File: src/rtl/addsub_acc_stage.sv
// addsub_acc_stage
//   Registered operand/result stage around an external add/sub datapath
//   (ctrl=1 -> subtract). The upstream half accepts ops over valid/ready,
//   picks operand A from the input or the accumulator (with forwarding of a
//   same-cycle accumulator write), and holds the operands on op_x/op_y/op_sub
//   for the whole S1 residency. The downstream half captures the adder result,
//   derives {Z,N,C,V}, optionally updates the accumulator and buffers results
//   in a 2-entry FIFO.
//
// Ports
//   clk, rst                    clock / synchronous active-high reset
//   in_valid/in_ready           op request handshake
//   in_a, in_b, in_sub          operands and subtract select
//   in_use_acc, in_wr_acc       A from accumulator / write result to accumulator
//   acc_clr                     clear accumulator (wins over a same-cycle write)
//   op_x, op_y, op_sub          registered operands to the external adder
//   res_z, res_cout             external adder sum / carry (combinational)
//   out_valid/out_ready         result handshake (FIFO head)
//   out_data, out_flags         result and {Z,N,C,V}
//   acc_q                       accumulator value
//
// Buses are [0:WIDTH-1] with bit 0 as the MSB (sign bit).
module addsub_acc_stage #(
  parameter int WIDTH = 8
) (
  input  logic             clk,
  input  logic             rst,
  input  logic             in_valid,
  output logic             in_ready,
  input  logic [0:WIDTH-1] in_a,
  input  logic [0:WIDTH-1] in_b,
  input  logic             in_sub,
  input  logic             in_use_acc,
  input  logic             in_wr_acc,
  input  logic             acc_clr,
  output logic [0:WIDTH-1] op_x,
  output logic [0:WIDTH-1] op_y,
  output logic             op_sub,
  input  logic [0:WIDTH-1] res_z,
  input  logic             res_cout,
  output logic             out_valid,
  input  logic             out_ready,
  output logic [0:WIDTH-1] out_data,
  output logic [3:0]       out_flags,
  output logic [0:WIDTH-1] acc_q
);

  typedef struct packed {
    logic [0:WIDTH-1] data;
    logic [3:0]       flags;
  } ent_t;

  // operand stage
  logic             r_s1_vld;
  logic             r_s1_wr_acc;
  logic [0:WIDTH-1] r_x;
  logic [0:WIDTH-1] r_y;
  logic             r_sub;
  logic [0:WIDTH-1] r_acc;

  // result FIFO
  ent_t             r_fifo [2];
  logic             r_wr_ptr;
  logic             r_rd_ptr;
  logic [1:0]       r_cnt;
  ent_t             r_last;      // last popped head, shown while empty

  logic             w_pop;
  logic             w_push;
  logic             w_accept;
  logic             w_fwd;
  logic             w_v;
  logic [3:0]       w_flags;
  logic [0:WIDTH-1] w_opa;
  ent_t             w_head;

  assign w_pop    = (r_cnt != 2'd0) & out_ready;
  // capture needs a free slot; a pop this cycle frees one at count=2
  assign w_push   = r_s1_vld & ((r_cnt != 2'd2) | w_pop);
  assign in_ready = ~r_s1_vld | w_push;
  assign w_accept = in_valid & in_ready;
  assign w_fwd    = w_push & r_s1_wr_acc;

  // A select: clear beats forwarding beats the stored accumulator. An
  // uncaptured wr_acc op in S1 forces in_ready=0, so acc_q is never stale here.
  always_comb begin
    w_opa = in_a;
    if (in_use_acc) begin
      if (acc_clr)    w_opa = '0;
      else if (w_fwd) w_opa = res_z;
      else            w_opa = r_acc;
    end
  end

  // overflow: add needs equal operand signs, sub needs differing signs,
  // and in both cases the result sign differs from x
  assign w_v     = ((r_x[0] ^ r_y[0]) == r_sub) & (res_z[0] ^ r_x[0]);
  assign w_flags = {(res_z == '0), res_z[0], res_cout, w_v};

  always_ff @(posedge clk) begin
    if (rst) begin
      r_s1_vld    <= 1'b0;
      r_s1_wr_acc <= 1'b0;
      r_x         <= '0;
      r_y         <= '0;
      r_sub       <= 1'b0;
      r_acc       <= '0;
      r_fifo[0]   <= '0;
      r_fifo[1]   <= '0;
      r_wr_ptr    <= 1'b0;
      r_rd_ptr    <= 1'b0;
      r_cnt       <= 2'd0;
      r_last      <= '0;
    end else begin
      if (w_accept) begin
        r_s1_vld    <= 1'b1;
        r_s1_wr_acc <= in_wr_acc;
        r_x         <= w_opa;
        r_y         <= in_b;
        r_sub       <= in_sub;
      end else if (w_push) begin
        r_s1_vld    <= 1'b0;
      end

      if (acc_clr)    r_acc <= '0;
      else if (w_fwd) r_acc <= res_z;

      // at count=2 push and pop hit the same slot; the read is of the old
      // value this cycle, the new entry becomes the tail after the edge
      if (w_push) begin
        r_fifo[r_wr_ptr] <= '{data: res_z, flags: w_flags};
        r_wr_ptr         <= ~r_wr_ptr;
      end
      if (w_pop) begin
        r_last   <= r_fifo[r_rd_ptr];
        r_rd_ptr <= ~r_rd_ptr;
      end
      case ({w_push, w_pop})
        2'b10:   r_cnt <= r_cnt + 2'd1;
        2'b01:   r_cnt <= r_cnt - 2'd1;
        default: r_cnt <= r_cnt;
      endcase
    end
  end

  assign w_head    = (r_cnt != 2'd0) ? r_fifo[r_rd_ptr] : r_last;
  assign out_valid = (r_cnt != 2'd0);
  assign out_data  = w_head.data;
  assign out_flags = w_head.flags;
  assign op_x      = r_x;
  assign op_y      = r_y;
  assign op_sub    = r_sub;
  assign acc_q     = r_acc;

endmodule

File: config.mk
export PLATFORM = ihp-sg13g2
export DESIGN_NAME = addsub_acc_stage
export DESIGN_NICKNAME = d
export VERILOG_FILES = /design/src/rtl/addsub_acc_stage.sv
export SDC_FILE = /design/constraint.sdc
export NUM_CORES = 1
export LEC_CHECK = 0
export ABC_AREA = 1
export BUFFER_PORTS_ARGS = -buffer_cell sg13g2_buf_2
export CAP_MARGIN = 20
export CORE_UTILIZATION = 55
export CTS_CLUSTER_SIZE = 4
export DETAILED_ROUTE_END_ITERATION = 7
export PLACE_DENSITY = 0.9
export SETUP_SLACK_MARGIN = 0.1
export SLEW_MARGIN = 0
export SYNTH_ARGS = -nofsm -noshare
export SYNTH_HDL_FRONTEND = slang
export SYNTH_SLANG_ARGS = --single-unit
File: constraint.sdc
create_clock -name clk -period 1.1 [get_ports clk]
set_input_delay 0.11 -clock clk [delete_from_list [all_inputs] [get_ports clk]]
set_output_delay 0.11 -clock clk [all_outputs]
set_load 0.05 [all_outputs]
==> run metrics, run 1 <==
initial antenna violation count=0; Seq/Total Area, Yosys=0.545; PortBufs=71; Final setup viols=57; width of the die=138 microns; GR Util Metal3=0.147; synth cell count leaders=65 x dfrbpq_1, 60 x a21oi_1, 47 x o21ai_1; share of layout cells above drive strength 1=0.341; Starting Density=0.578; dpl cell area=6980 sq um; DR WL Metal3=5.86 mm; routed length on Metal4=1.55 mm; GP Congestion=0.539; R2R Setup Slk=-0.11 ns; global-route wire length before repair=23.0 mm; Worst Reg-to-Reg Cells=10; Metal2 Wirelength=8.83 mm; clock root buffer=buf_4; Tap Count=0; clk sinks=65; fmax=824 MHz; Synth Flop Type=dfrbpq_1; grt Metal4 use=0.0102; pins over their fanout limit=1; Core Area=10,100 sq um; Area contributors post-synth=dfrbpq_1 55%, a21oi_1 9.3%, o21ai_1 7.3%; Hold Crit Endpoint=r_cnt[1]; Final Net Count=630; cell row count=26; Metal2 usage=0.298; Routed Antenna Nets=0; grt peak-use layer=Metal2; failing checks=max-fanout violations, negative setup slack; Critical Path Sink Type=flop; max_cap viols=0; io pins=72; synthesized flop and latch total=65; # DRC=0; global-route congestion overflow total=0; Synth Instances=372; largest net degree at the start of global routing=17; Max Buffers Root-to-Sink=2; Area growth syn-to-layout=52.7%; Worst-path clk slew=0.03 ns; Netlist cell types=23; RSZ-0062 raised after global routing=yes; pre-CTS setup slack=-0.0183 ns; Peak VDD IR=0.00757 V; count of final hold-check violations=0; most frequent cell after synthesis=dfrbpq_1; cell area after layout=8910 sq um; Static Leak=165 nW; critical path data arrival time=1.41 ns; worst hold path type=in2reg; Mean Syn Cell Area=15.7 sq um; ANT cells=0; post-DP HPWL=9.11 mm; min cycle time layout=1.21 ns; status=complete, but fails checks; die area=19,100 sq um; FF-to-FF Start=r_cnt[0]; hold path cells=4; chip height=138 microns; Num CTS Buffers=17; max-slew violations=0; vias in the first global route=3,399; Period Utilization, post-route=1.10; Crit Path Max Fanout=5; worst rel slew slack=0.895; RR Endpoint=r_fifo[1][1]; Detailed Route WL=16.3 mm; PwrDens=690 nW/um^2; drt pass-1 iters=5; Hold Startpoint=out_ready; GRT Resource Usage Total=0.108; vias=3,571; PnR worst setup slack=-0.114 ns; cell taking the most area after synthesis=dfrbpq_1; Netlist Area Pre-Place=5840 sq um; initial drt markers=361; number of synthesis warnings=1; top cell type's share of synthesized area=0.545; Worst Tran Pin Value=0.262 ns; worst-skew pair later-pin latency=0.33 ns; Wirelength per Cell=26.7 microns; CTS tree=done; Critical Path RT=1.30 ns; DR vias/cell=5.85; CTS H-tree lvls=4; CP startpoint kind=flop; Setup Skew=0.00312 ns; WS Path Type=reg2reg
-- per-stage QoR --
stage	setup TNS (ns)	hold WS (ns)	total power [W]	util	std cells
final	-2.91	0.0799	0.00615	0.883	610
after global routing	-6.48	0.0503	0.00634	0.883	610
after CTS	-0.715	0.0478	0.00603	0.842	595
after detailed placement	-0.0262	0.280	0.00398	0.691	518
after global placement	0	0.268	0.00395	0.691	518
after floorplan	-0.707	0.209	0.00380	-	436
-- where the power goes --
| group | internal (W) | total [W] | switching, W |
|---|---|---|---|
| clock | 0.00114 | 0.00186 | 0.000723 |
| sequential | 0.00331 | 0.00335 | 0.0000445 |
| combinational | 0.000401 | 0.000939 | 0.000538 |
-- registers in the layout (all words and copies together) (netlist names), named ones only --
name / cells
r_s1_vld: 1
op_y: 8
acc_q: 8
op_x: 8
r_wr_ptr: 1
r_fifo: 22
r_rd_ptr: 1
r_cnt: 2
op_sub: 1
r_s1_wr_acc: 1
r_last: 11
-- cells in the final DEF (no fill, tap or decap) --
cell type	n
a21oi_1	30
a21oi_2	30
and3_1	8
buf_1	34
buf_2	67
buf_4	7
buf_8	46
dfrbpq_1	62
dfrbpq_2	3
dlygate4sd3_1	29
inv_1	49
inv_2	5
inv_4	5
nand2_1	20
nand2_2	28
nand2b_2	1
nand3_1	12
nand3b_1	1
nand4_1	11
nor2_1	30
nor2_2	16
nor3_1	2
o21ai_1	47
tiehi	65
xnor2_1	1
xor2_1	1
-- cell type report --
cell class	instances	area, sq um
clock buffer	17	392
clock inverter	15	81.6
fill	297	1180
inverter	44	276
multi-input combinational	238	2380
sequential	65	3190
tie	65	472
timing repair buffer	166	2120
-- worst max-delay path by stage --
stage,from,end,slack (ns)
2_1_floorplan,r_cnt[0],r_s1_vld,-0.05
3_3_place_gp,r_cnt[1],op_y[5],0.06
3_5_place_dp,r_cnt[0],op_x[3],-0.02
4_1_cts,flop,out_data[0],-0.09
5_1_grt,r_cnt[0],r_fifo[1][1],-0.18
6_report,r_cnt[0],r_fifo[1][1],-0.11
-- logic make-up after synthesis --
| group | count (synthesis) | synth area share |
|---|---|---|
| buf+inv | 68 | 0.0976 |
| flops | 65 | 0.545 |
| compound gates | 107 | 0.166 |
| other cells | 1 | 0.00124 |
| xor+xnor | 2 | 0.00497 |
| simple gates | 129 | 0.185 |
-- repair_timing --
action                     CTS  global route
resized for setup           84            54
hold endpoints to repair    36             0
setup buffers               16            15
hold buffers                29             0
pin swaps                    7            13
setup endpoints to repair   52            73
-- critical path, stage by stage, from the launching register on --
cell      delay, ns
dfrbpq_2       0.20
inv_2          0.03
nand3_1        0.14
buf_2          0.13
nand4_1        0.05
buf_4          0.12
inv_4          0.03
nor2_2         0.13
buf_1          0.13
inv_2          0.04
o21ai_1        0.09
-- metal layers --
metal | share of wire | vias up
Metal1 | - | 1679
Metal2 | 0.54 | 1656
Metal3 | 0.36 | 231
Metal4 | 0.095 | 5
Metal5 | 0.0018 | -
No activity file was read; power rests on OpenSTA's default activity.
==> run 2: changes to the inputs <==
Settings changed: ABC_AREA 1 to default.
==> run 2 against run 1 <==
Against the previous run: the run still ends with max-fanout violations, negative setup slack unresolved; clock power barely moved; first-iteration DRC count is 17% lower; combinational power shrank 29%; count of clock-buffer cells in the layout unchanged; synthesized cell count down 7.8%; fmax decreased by 2.0%; critical path depth fell by 5; critical endpoint is now out_data[2].
==> run metrics, run 2 <==
status=complete, but fails checks; failing checks=max-fanout violations, negative setup slack; Worst Reg-to-Reg Cells=7 (-3); sequential group share of total power=0.568 (+0.023); Net Sw Frac=0.193 (-0.0194); largest net degree at the start of global routing=17 (unchanged); Num CTS Buffers=17 (unchanged); worst hold path type=in2reg; Setup TNS=-1.76 ns (+1.15 ns); Hold Startpoint=res_z[0]; Detailed Route WL=15.5 mm (-4.5%); Critical Path Sink Type=output port; initial antenna violation count=0 (unchanged); vias=3,368 (-5.7%); Wirelength per Cell=26.6 microns (about the same); FF-to-FF Start=r_cnt[1]; worst-skew pair later-pin latency=0.33 ns (about the same); Peak VDD IR=0.00727 V (-4.0%); Worst-path clk slew=0.03 ns (about the same); max-slew violations=0 (unchanged); Final setup viols=32 (-44%); CP delay by family, top=flip-flops; CP cell instances=buf_8 -> nand2_1 -> o21ai_1 -> mux2_1 -> buf_8; GRT Resource Usage Total=0.0996 (-0.00885); Area contributors post-synth=dfrbpq_1 54%, mux2_1 9.6%, nand2_1 6.2%; Setup Skew=0.00580 ns (+0.00268 ns); Buf/Inv on CP=2 (-4); Core Area=10,100 sq um (unchanged); hold path cells=2 (-2); width of the die=138 microns (+0.14%); WS Path Type=reg2out; GP Congestion=0.546 (+1.4%); worst rel slew slack=0.887 (-0.00806); clock power share=0.318 (+0.016); cell area after layout=8730 sq um (-2.0%); max reg flops=22 (unchanged); post-DP HPWL=9.37 mm (+2.9%); commonest non-fill, non-tap cells in the layout=75 x buf_2, 65 x tiehi, 62 x dfrbpq_1; sw power=0.00114 W (-13%); count of final hold-check violations=0 (unchanged); min cycle time layout=1.24 ns (+0.0251 ns); # DRC=0 (unchanged); Netlist cell types=27 (+17%); Tap Count=0 (unchanged); PortBufs=71 (unchanged); global-route wire length before repair=21.0 mm (-8.7%); Critical Path RT=0.99 ns (-0.31 ns); top cell type's share of synthesized area=0.543 (-0.00200); CP max-delay cell=dfrbpq_2; PwrDens=674 nW/um^2 (-2.3%); critical path data arrival time=1.13 ns (-0.28 ns); Top reg by flops=r_fifo; CP startpoint kind=flop; RR Endpoint=op_x[1]; dpl cell area=7030 sq um (+0.73%); clock root buffer=buf_4; Worst Tran Pin Value=0.282 ns (+0.0202 ns); combinational power share=0.114 (-0.039); fmax=807 MHz (-2.0%); max_cap viols=0 (unchanged); fillers=318 (+7.1%); drt pass-1 iters=5 (unchanged); Starting Density=0.581 (+0.00216); R2R Setup Slk=-0.13 ns (-0.02 ns); CTS H-tree lvls=4 (unchanged); cell row count=26 (unchanged); most common cell after layout, fill and taps aside=buf_2; vias in the first global route=3,060 (-10%); Hold Crit Endpoint=r_fifo[1][2]; ANT cells=0 (unchanged); clk sinks=65 (unchanged); crit-path max cell delay=0.24 ns (+0.04 ns); die area=19,100 sq um (+0.28%); Synth Instances=343 (-7.8%); Area growth syn-to-layout=49.0%; most frequent cell after synthesis=dfrbpq_1; Final Net Count=603 (-4.3%); pins over their fanout limit=1 (unchanged); cell taking the most area after synthesis=dfrbpq_1; Netlist Area Pre-Place=5860 sq um (+0.37%); most numerous cell on the critical path=buf_8; Seq/Total Area, Yosys=0.543 (-0.00200); Synth Flop Type=dfrbpq_1; share of layout cells above drive strength 1=0.285 (-0.0562); RSZ-0062 raised after global routing=yes; global-route congestion overflow total=0 (unchanged); Mean Syn Cell Area=17.1 sq um (+8.9%); io pins=72 (unchanged); Period Utilization, post-route=1.13 (+0.0228); Static Leak=169 nW (+2.4%); synthesized flop and latch total=65 (unchanged); total power=0.00588 W (-4.3%); Internal=0.00475 W (-1.9%); initial drt markers=301 (-17%); PnR worst setup slack=-0.139 ns (-0.0251 ns); Fin Hold WS=0.0189 ns (-0.0609 ns); Max Buffers Root-to-Sink=2 (unchanged); Crit Path Max Fanout=6 (+1); synth cell count leaders=65 x dfrbpq_1, 50 x nand2_1, 35 x o21ai_1; CTS tree=done; chip height=138 microns (+0.14%); Largest regs=r_fifo x22, r_last x11; Routed Antenna Nets=0 (unchanged); number of synthesis warnings=1 (unchanged); pre-CTS setup slack=0.0487 ns (+0.0670 ns); DR vias/cell=5.78 (-1.3%)
run 2: cell count changes after synthesis, sizes merged, moves of 12 or more:
cell,delta
mux2,+31
a21oi,-45
nor2,-15
inv,-28
o21ai,-12
nor2b,+24
run 2: worst max-delay path by stage:
stage          startpoint            to  slack [ns]  depth (start not counted)
3_5_place_dp     r_cnt[1]       op_x[7]        0.05                          5
3_3_place_gp     r_cnt[1]       op_x[6]        0.09                          5
2_1_floorplan    r_cnt[1]  out_flags[2]        0.13                          5
5_1_grt              flop   out_data[2]       -0.20                          5
6_report             flop   out_data[2]       -0.14                          5
4_1_cts              flop  out_flags[2]       -0.09                          4
run 2: timing repair:
item | in CTS | in global routing
hold buffers | 18 | 1
endpoints found under the hold margin | 22 | 1
pin swaps | 18 | 42
endpoints found under the setup margin | 46 | 69
gates resized for setup | 64 | 45
setup buffers | 25 | 20
run 2: kinds of logic after synthesis:
logic type / after synthesis / synth area share
XOR/XNOR: 3 / 0.00743
buffers and inverters: 38 / 0.0523
multiplexers: 31 / 0.0960
AO/OA/AOI/OAI: 60 / 0.0978
AND/OR/NAND/NOR: 145 / 0.202
flip-flops: 65 / 0.543
other: 1 / 0.00124
run 2: routing by layer:
layer   wire [microns]  vias to the layer above  track usage
Metal5               0                        -            0
Metal4            1240                        2      0.00877
Metal3            5800                      188        0.133
Metal2            8480                     1575        0.277
Metal1               -                     1603            -
run 2: cell type report:
cell class,count,area [sq um],area share
Clock inverter,15,81.6,0.00935
Timing Repair Buffer,166,1990,0.228
Clock buffer,17,392,0.0449
Multi-Input combinational cell,239,2520,0.288
Inverter,16,92.5,0.0106
Sequential cell,65,3190,0.365
Tie cell,65,472,0.0540
run 2: per-stage QoR:
stage                      util  cells
after floorplan               -    407
after global placement    0.696    487
after detailed placement  0.696    487
after CTS                 0.830    562
after global routing      0.865    583
final                     0.865    583
run 2: power groups by stage:
| stage | logic (W) | clock network, W | registers (W) |
|---|---|---|---|
| final | 0.000669 | 0.00187 | 0.00334 |
| after global routing | 0.000711 | 0.00199 | 0.00335 |
| after CTS | 0.000590 | 0.00184 | 0.00334 |
| after detailed placement | 0.000459 | 0 | 0.00337 |
| after global placement | 0.000444 | 0 | 0.00336 |
| after floorplan | 0.000274 | 0 | 0.00341 |
